$ cat src/rtl/pp_accum_pkg.sv
// Shared constants and state encoding for the radix-4 Booth partial-product accumulator.
package pp_accum_pkg;

    localparam int PP_W       = 16;
    localparam int NUM_PP     = 4;
    localparam int SHIFT_STEP = 2;
    localparam int CNT_W      = (NUM_PP > 1) ? $clog2(NUM_PP) : 1;

    typedef enum logic [1:0] {
        ST_IDLE = 2'd0,
        ST_ACC  = 2'd1,
        ST_DONE = 2'd2
    } state_t;

endpackage

$ cat src/rtl/pp_accum_if.sv
// Beat handshake and product result bundle between the partial-product source and the accumulator.
interface pp_accum_if;
    import pp_accum_pkg::*;

    logic            abort;
    logic [PP_W-1:0] pp_in;
    logic            pp_valid;
    logic            pp_ready;
    logic [PP_W-1:0] product;
    logic            prod_valid;
    logic            busy;

    modport master (
        output abort, pp_in, pp_valid,
        input  pp_ready, product, prod_valid, busy
    );

    modport slave (
        input  abort, pp_in, pp_valid,
        output pp_ready, product, prod_valid, busy
    );

endinterface

$ cat src/rtl/pp_accum_shift_add.sv
// Combinational weight-and-add: aligns the current partial product to its radix-4 position and adds it.
module pp_shift_add
    import pp_accum_pkg::*;
(
    input  logic [PP_W-1:0]  pp_in,
    input  logic [CNT_W-1:0] cnt,
    input  logic [PP_W-1:0]  acc,
    output logic [PP_W-1:0]  term,
    output logic [PP_W-1:0]  acc_next
);

    // Bits shifted past the product width are dropped; the sum wraps modulo 2^PP_W.
    always_comb begin
        term     = pp_in << (SHIFT_STEP * int'(cnt));
        acc_next = acc + term;
    end

endmodule

$ cat src/rtl/pp_accum.sv
// Serial partial-product accumulator: folds NUM_PP shifted beats into one product and strobes it.
//
//   state   | meaning
//   --------+-----------------------------------------------------------
//   ST_IDLE | no beat of the current product accepted yet; acc=0, cnt=0
//   ST_ACC  | 1..NUM_PP-1 beats accepted, waiting for the next beat
//   ST_DONE | product just updated; prod_valid high, beats refused
module pp_accum
    import pp_accum_pkg::*;
(
    input  logic        clk,
    input  logic        clr_n,
    pp_accum_if.slave   bus
);

    state_t             state_q, state_d;
    logic [CNT_W-1:0]   cnt_q, cnt_d;
    logic [PP_W-1:0]    acc_q, acc_d;
    logic [PP_W-1:0]    product_q, product_d;
    logic               prod_valid_q, prod_valid_d;
    logic [PP_W-1:0]    term;
    logic [PP_W-1:0]    acc_next;
    logic               pp_ready;
    logic               accept;
    logic               last_beat;

    pp_shift_add u_shift_add (
        .pp_in    (bus.pp_in),
        .cnt      (cnt_q),
        .acc      (acc_q),
        .term     (term),
        .acc_next (acc_next)
    );

    // Ready depends on state alone so the upstream never sees a combinational path from abort/valid.
    assign pp_ready  = (state_q != ST_DONE);
    assign accept    = bus.pp_valid && pp_ready;
    assign last_beat = (cnt_q == CNT_W'(NUM_PP - 1));

    // Next-state and datapath updates; abort outranks a same-cycle accept outside DONE.
    always_comb begin
        state_d      = state_q;
        cnt_d        = cnt_q;
        acc_d        = acc_q;
        product_d    = product_q;
        prod_valid_d = 1'b0;

        case (state_q)
            ST_IDLE: begin
                if (bus.abort) begin
                    cnt_d = '0;
                    acc_d = '0;
                end else if (accept) begin
                    acc_d   = term;
                    cnt_d   = CNT_W'(1);
                    state_d = ST_ACC;
                end
            end
            ST_ACC: begin
                if (bus.abort) begin
                    cnt_d   = '0;
                    acc_d   = '0;
                    state_d = ST_IDLE;
                end else if (accept) begin
                    if (last_beat) begin
                        product_d    = acc_next;
                        prod_valid_d = 1'b1;
                        acc_d        = '0;
                        cnt_d        = '0;
                        state_d      = ST_DONE;
                    end else begin
                        acc_d = acc_next;
                        cnt_d = cnt_q + 1'b1;
                    end
                end
            end
            ST_DONE: begin
                state_d = ST_IDLE;
            end
            default: begin
                cnt_d   = '0;
                acc_d   = '0;
                state_d = ST_IDLE;
            end
        endcase
    end

    // State and datapath registers; reset clears everything, including any half-built product.
    always_ff @(posedge clk or negedge clr_n) begin
        if (!clr_n) begin
            state_q      <= ST_IDLE;
            cnt_q        <= '0;
            acc_q        <= '0;
            product_q    <= '0;
            prod_valid_q <= 1'b0;
        end else begin
            state_q      <= state_d;
            cnt_q        <= cnt_d;
            acc_q        <= acc_d;
            product_q    <= product_d;
            prod_valid_q <= prod_valid_d;
        end
    end

    assign bus.pp_ready   = pp_ready;
    assign bus.product    = product_q;
    assign bus.prod_valid = prod_valid_q;
    assign bus.busy       = (state_q == ST_ACC) || (state_q == ST_DONE);

endmodule
$ cat src/flat_wrapper.sv
// flat-port wrapper written by rule: the top's interface ports become plain ports
module pp_accum_flat import pp_accum_pkg::*;
  (clk, clr_n, bus_abort, bus_pp_in, bus_pp_valid, bus_pp_ready, bus_product, bus_prod_valid, bus_busy);
  pp_accum_if bus_i ();
  input  logic clk;
  input  logic clr_n;
  input wire logic [$bits(bus_i.abort)-1:0] bus_abort;
  input wire logic [$bits(bus_i.pp_in)-1:0] bus_pp_in;
  input wire logic [$bits(bus_i.pp_valid)-1:0] bus_pp_valid;
  output wire logic [$bits(bus_i.pp_ready)-1:0] bus_pp_ready;
  output wire logic [$bits(bus_i.product)-1:0] bus_product;
  output wire logic [$bits(bus_i.prod_valid)-1:0] bus_prod_valid;
  output wire logic [$bits(bus_i.busy)-1:0] bus_busy;
  assign bus_i.abort = bus_abort;
  assign bus_i.pp_in = bus_pp_in;
  assign bus_i.pp_valid = bus_pp_valid;
  assign bus_pp_ready = bus_i.pp_ready;
  assign bus_product = bus_i.product;
  assign bus_prod_valid = bus_i.prod_valid;
  assign bus_busy = bus_i.busy;
  pp_accum u_core (.clk(clk), .clr_n(clr_n), .bus(bus_i));
endmodule
$ cat config.mk
export PLATFORM = ihp-sg13g2
export DESIGN_NAME = pp_accum_flat
export DESIGN_NICKNAME = d
export VERILOG_FILES = /design/src/rtl/pp_accum_pkg.sv /design/src/rtl/pp_accum_if.sv /design/src/rtl/pp_accum_shift_add.sv /design/src/rtl/pp_accum.sv /design/src/flat_wrapper.sv
export SDC_FILE = /design/constraint.sdc
export NUM_CORES = 1
export LEC_CHECK = 0
export BUFFER_PORTS_ARGS = -buffer_cell sg13g2_buf_2
export CORE_MARGIN = 18
export CORE_UTILIZATION = 59
export CTS_CLUSTER_DIAMETER = 200
export DETAILED_ROUTE_END_ITERATION = 6
export PLACE_DENSITY_LB_ADDON = 0.05
export SLEW_MARGIN = 20
export SYNTH_ARGS = -nofsm -noshare
export SYNTH_HDL_FRONTEND = slang
export SYNTH_SLANG_ARGS = --single-unit
$ cat constraint.sdc
create_clock -name clk -period 2.5 [get_ports clk]
set_input_delay 0.25 -clock clk [delete_from_list [all_inputs] [get_ports clk]]
set_output_delay 0.25 -clock clk [all_outputs]
set_load 0.01 [all_outputs]
==> results.md, run 1 <==
* Outcome: completed
* Core Area at 8400 sq um
* Proportion of layout cells with a drive suffix above 1 at 0.147
* VDD IR max at 0.00216 V
* Clock Tree Buf Depth at 2
* #FFs+latches synth at 37
* Worst EP arrival at 2.46 ns
* Die area at 16700 sq um
* Vias at 2625
* FILL cells at 449
* Largest net degree at the start of global routing at 9
* Final worst path period need at 2.34 ns
* CTS tree: done
* Post-DP HPWL at 7.58 mm
* Area Overhead vs Synth at 7.61%
* Die width at 129 um
* Final Hold Viols at 0
* Worst hold slack at 0.223 ns
* DR WL Metal4 at 441 um
* Port bufs at 38
* Crit path launch type: flip-flop
* Metal2 Wirelength at 4.76 mm
* Part of the power in registers at 0.539
* Ant diodes at 0
* Vias in the first global route at 2656
* Count of pins over their slew limit at 0
* Vias per cell at 6.75
* Top delay family on crit path: compound AO/OA/AOI/OAI gates
* Clock Pin Slew Worst Setup and Hold Paths at 0.04 ns
* Max-cap check violation count at 0
* Leak pwr at 205 nW
* Avg WL per Cell at 25.2 um
* Required time of the critical path at 2.61 ns
* GP Congestion at 0.571
* Total track usage at 0.0850
* Antenna violations before repair at 0
* Die Ht at 129 um
* Mean Syn Cell Area at 15.4 sq um
* Num Clock Sinks at 37
* Clock power frac at 0.151
* # H-tree levels at 3
* Internal at 1.33 mW
* Well tap count at 0
* Crit. End Element: flip-flop
* Io pins at 39
* Rows at 24
* DP Cell Count at 376
* WL Metal3 at 4.61 mm
* Global-route congestion overflow total at 0
* PwrDens at 334 nW/um^2
* Residual DRC at 0
* Area of the mapped netlist at 5130 sq um
* CP max FO at 8
* Final setup vio count at 0
* ANT nets after route at 0
* Clock latency on the worst-skew pair at 0.23 ns
* Slew at the pin closest to its max-slew limit at 0.406 ns
* Post-synth top flop: dfrbpq_1
* Crit share post-route at 0.937
* First-pass GRT wire length at 15.7 mm
* TritonCTS Buffers at 9
* Max-fanout violation count at 0
* Starting DRT DRC Count at 118
* Sequential fraction of the synthesis area at 0.354
* Fmax at 427 MHz
* Drt total wl at 9.81 mm
* CP Cell Sequence: buf_2 > mux4_1 > a21oi_1 > nand2b_1 > nand3_1 > a21oi_1 > o21ai_1 > a221oi_1 > o21ai_1 > a21oi_1 > xnor2_1 > a21o_1
* Hold_buf cts at 0
* Worst Skew at 0.00870 ns
* CTS resizes at 0
* Yosys warning total at 1
* Gate power share at 0.310
* Crit-path most repeated cell: a21oi_1
* Cell count after synthesis at 333
* CP peak stage delay at 0.34 ns
* Yosys cell types at 35
* Initial Util at 0.610
* Non-filler cells, final at 389
* Fin nets at 408
* CP bufs+invs at 1
* Slew headroom at 0.838
* Post-CTS Setup Bufs at 0
* Crit Path Class: reg -> reg
* Clk root buf: buf_4
* Slowest CP cell: mux4_1
* Sw power at 512 uW
* Drt first pass iters at 4
* Mapped Nets at 353
* Sw Ratio at 0.278
* Worst hold path class: in -> async
==> cell usage in the layout, fill, tap and decap left out, drive strengths merged <==
master / synthesis / routed
or4: 2 / 2
nor2b: 6 / 6
nand2: 25 / 25
and3: 1 / 1
a21o: 8 / 8
or2: 2 / 2
nor3: 12 / 12
buf: 17 / 70
mux2: 14 / 14
nor4: 1 / 1
dfrbpq: 37 / 37
nand3b: 1 / 1
nand4: 3 / 3
and2: 9 / 9
nand2b: 6 / 6
nand3: 13 / 13
nor2: 33 / 33
mux4: 8 / 8
o21ai: 36 / 36
inv: 16 / 19
xor2: 9 / 9
a21oi: 31 / 31
a22oi: 15 / 15
xnor2: 21 / 21
or3: 1 / 1
a221oi: 6 / 6
==> cell usage after synthesis (7+ instances only) <==
cell type  number  area (sq um)
dfrbpq_1       37          1810
o21ai_1        36           327
nor2_1         32           232
a21oi_1        30           272
nand2_1        25           181
xnor2_1        21           305
inv_1          16          87.1
a22oi_1        15           163
nand3_1        13           118
mux2_1         12           218
nor3_1         11          99.8
and2_1          9          81.6
buf_1           9          65.3
xor2_1          9           131
mux4_1          8           305
a21o_1          7          88.9
==> path summary, 6_finish.rpt <==
check	to	from	depth (start not counted)	slack, ns
worst max register to register	u_core.acc_q[15]	u_core.cnt_q[1]	12	0.16
worst min-delay path	u_core.acc_q[14]	clr_n	1	0.22
worst max-delay path	u_core.acc_q[15]	u_core.cnt_q[1]	12	0.16
max in group asynchronous	u_core.bus.product[6]	clr_n	3	1.69
worst min register to register	u_core.bus.product[10]	u_core.bus.product[10]	2	0.30
min in group clk	u_core.cnt_q[0]	bus_pp_valid	3	0.24
==> registers in the layout, summed over array words and instances (netlist names) <==
signal / count
u_core.state_q: 2
u_core.cnt_q: 2
u_core.bus.prod_valid: 1
u_core.bus.product: 16
u_core.acc_q: 16
==> worst reg2reg max path: stages (launching register included) <==
cell and delay (ns):
dfrbpq_1 0.28, buf_2 0.19, mux4_1 0.34, a21oi_1 0.10
nand2b_1 0.10, nand3_1 0.12, a21oi_1 0.11, o21ai_1 0.12
a221oi_1 0.33, o21ai_1 0.13, a21oi_1 0.16, xnor2_1 0.13
a21o_1 0.13
==> routing by layer <==
| metal | up-vias | share of wire | track usage |
|---|---|---|---|
| Metal5 | - | 0 | 0 |
| Metal4 | 0 | 0.045 | 0.00144 |
| Metal3 | 67 | 0.47 | 0.144 |
| Metal2 | 1226 | 0.48 | 0.200 |
| Metal1 | 1332 | - | - |
==> power groups by stage <==
stage / clock, mW / combinational, mW / sequential, mW
after global routing: 0.312 / 0.633 / 1.00
after global placement: 0 / 0.552 / 0.997
final: 0.278 / 0.570 / 0.992
after detailed placement: 0 / 0.561 / 1.00
after CTS: 0.287 / 0.565 / 0.991
after floorplan: 0 / 0.450 / 0.992
==> cells by family (layout without fill, tap and decap cells) <==
kind of cell | Yosys count | after routing | synth area share
and+or+nand+nor | 115 | 115 | 0.192
muxes | 22 | 22 | 0.110
AOI/OAI and AO/OA | 96 | 96 | 0.189
xor gates and xnor gates | 30 | 30 | 0.0850
DFF | 37 | 37 | 0.354
buffers and inverters | 33 | 89 | 0.0715
==> final cells by class <==
class | count | area, sq um | share of cell area
sequential | 37 | 1810 | 0.329
clock buffer | 9 | 131 | 0.0237
clock inverter | 3 | 16.3 | 0.00296
timing repair buffer | 61 | 523 | 0.0947
inverter | 16 | 87.1 | 0.0158
multi-input combinational | 263 | 2950 | 0.534
==> metrics by stage <==
stage / util / total power [mW] / instance area (sq um) / setup slack, ns / TNS (ns)
2_1_floorplan: - / 1.44 / 5130 / 0.588 / 0
3_3_place_gp: 0.638 / 1.55 / 5360 / 0.337 / 0
3_5_place_dp: 0.638 / 1.56 / 5360 / 0.238 / 0
4_1_cts: 0.655 / 1.84 / 5510 / 0.206 / 0
5_1_grt: 0.656 / 1.95 / 5520 / -0.00612 / -0.00612
6_report: 0.656 / 1.84 / 5520 / 0.157 / 0
Note: power is estimated with default switching activity, not from simulation.
==> run 2: changes to the inputs <==
--- a/config.mk
+++ b/config.mk
@@ -5,9 +5,11 @@
 export SDC_FILE = /design/constraint.sdc
 export NUM_CORES = 1
 export LEC_CHECK = 0
-export BUFFER_PORTS_ARGS = -buffer_cell sg13g2_buf_2
+export BUFFER_PORTS_ARGS = -buffer_cell sg13g2_buf_1
+export CELL_PAD_IN_SITES_DETAIL_PLACEMENT = 1
+export CELL_PAD_IN_SITES_GLOBAL_PLACEMENT = 1
 export CORE_MARGIN = 18
-export CORE_UTILIZATION = 59
+export CORE_UTILIZATION = 47
 export CTS_CLUSTER_DIAMETER = 200
 export DETAILED_ROUTE_END_ITERATION = 6
 export PLACE_DENSITY_LB_ADDON = 0.05
==> run 2 against run 1 <==
Compared with the run above: first-iteration DRC count up 19%; largest power group unchanged; fmax up 2.3%; total power down 0.20%; final cell count up 0.26%; worst hold slack better by 0.033 ns; non-clock buffer count up 1; register-to-register slack better by 0.05 ns; worst setup slack better by 0.053 ns; largest cell class unchanged.
==> results.md, run 2 (synthesis results as in run 1) <==
* Largest net degree at the start of global routing at 9
* Most common cell after layout, fill and taps aside: buf_1
* Clock latency on the worst-skew pair at 0.23 ns
* Proportion of layout cells with a drive suffix above 1 at 0.0538
* Setup TNS at 0 ns
* Initial Util at 0.482
* Num Clock Sinks at 37
* Final setup vio count at 0
* TritonCTS Buffers at 9
* Part of the power in registers at 0.539
* Max-cap check violation count at 0
* Gate power share at 0.307
* Outcome: completed
* Die area at 19700 sq um
* Leak pwr at 307 nW
* CTS tree: done
* Drt total wl at 10.5 mm
* Clk root buf: buf_4
* # H-tree levels at 3
* Sw power at 519 uW
* Fmax at 437 MHz
* Crit share post-route at 0.916
* Max-fanout violation count at 0
* Avg WL per Cell at 27.0 um
* Core Area at 10600 sq um
* ANT nets after route at 0
* Total track usage at 0.0767
* Slew at the pin closest to its max-slew limit at 0.511 ns
* Worst hold slack at 0.256 ns
* Commonest non-fill, non-tap cells in the layout: 57 x buf_1, 37 x dfrbpq_1, 36 x o21ai_1
* Final worst path period need at 2.29 ns
* Antenna violations before repair at 0
* GP Congestion at 0.512
* Vias per cell at 6.53
* Vias at 2548
* Post-DP HPWL at 8.29 mm
* Die width at 140 um
* Clock power frac at 0.154
* Clock Tree Buf Depth at 2
* Worst EP arrival at 2.40 ns
* Starting DRT DRC Count at 141
* Slew headroom at 0.796
* Rows at 27
* Drt first pass iters at 4
* RSZ-0062 raised after global routing: false
* Clock Pin Slew Worst Setup and Hold Paths at 0.04 ns
* Area Overhead vs Synth at 6.37%
* Count of pins over their slew limit at 0
* Io pins at 39
* Crit. End Element: flip-flop
* Port bufs at 38
* First-pass GRT wire length at 17.4 mm
* Die Ht at 140 um
* Required time of the critical path at 2.62 ns
* Vias in the first global route at 2712
* Sw Ratio at 0.283
* Well tap count at 0
* Worst Skew at 0.00629 ns
* Crit Path Class: reg -> reg
* Residual DRC at 0
* Ant diodes at 0
* PwrDens at 337 nW/um^2
* Crit path launch type: flip-flop
* Global-route congestion overflow total at 0
* CP max FO at 7
* Internal at 1.32 mW
* VDD IR max at 0.00196 V
* Worst hold path class: in -> reg
* Fin nets at 409
* Final Hold Viols at 0
==> run 2: path summary, 6_finish.rpt <==
kind | startpoint | endpoint | slack, ns | depth (start not counted)
max | u_core.cnt_q[0] | u_core.acc_q[15] | 0.21 | 12
min reg2reg | u_core.bus.product[9] | u_core.bus.product[9] | 0.31 | 2
max reg2reg | u_core.cnt_q[0] | u_core.acc_q[15] | 0.21 | 12
min in group asynchronous | clr_n | u_core.acc_q[14] | 0.34 | 1
min | bus_pp_valid | u_core.cnt_q[0] | 0.26 | 3
max in group asynchronous | clr_n | u_core.acc_q[8] | 1.51 | 4
==> run 2: power groups by stage <==
stage,logic [mW],clock network (mW),registers (mW)
3_5_place_dp,0.563,0,1.00
5_1_grt,0.634,0.323,0.999
3_3_place_gp,0.553,0,0.996
2_1_floorplan,0.450,0,0.992
6_report,0.564,0.283,0.989
4_1_cts,0.568,0.292,0.990
==> run 2: per-stage QoR <==
step	cell area (sq um)	std cells	utilization	power, mW	setup WS [ns]
3_5_place_dp	5300	378	0.499	1.56	0.239
2_1_floorplan	5130	333	-	1.44	0.588
5_1_grt	5450	390	0.513	1.96	0.0272
3_3_place_gp	5300	378	0.499	1.55	0.329
6_report	5450	390	0.513	1.84	0.211
4_1_cts	5450	390	0.513	1.85	0.207
==> run 2: critical path, stage by stage (launching register included) <==
cell and delay (ns):
dfrbpq_1 0.21, buf_1 0.20, mux4_1 0.33, inv_1 0.09
o21ai_1 0.11, nor3_2 0.12, a21o_2 0.14, o21ai_1 0.11
a221oi_1 0.30, o21ai_1 0.13, a21oi_1 0.17, xnor2_1 0.13
a21o_1 0.13
==> run 2: timing repair <==
| action | in CTS | in global routing |
|---|---|---|
| setup buffers | 0 | 0 |
| endpoints found under the setup margin | 0 | 1 |
| gates resized for setup | 0 | 1 |
| hold buffers | 0 | 0 |
==> run 2: layout make-up <==
class	count	area (sq um)
clock buffers	9	131
flip-flops and latches	37	1810
inverters	16	87.1
multi-input cells	263	2950
clock inverters	3	16.3
repair buffers	62	459
fillers	773	5180
==> run 2: routing by layer <==
layer	routed length [um]	vias to the layer above	GRT usage
Metal1	-	1333	-
Metal2	5390	1187	0.183
Metal3	5000	28	0.129
Metal4	134	0	0
Metal5	0	-	0
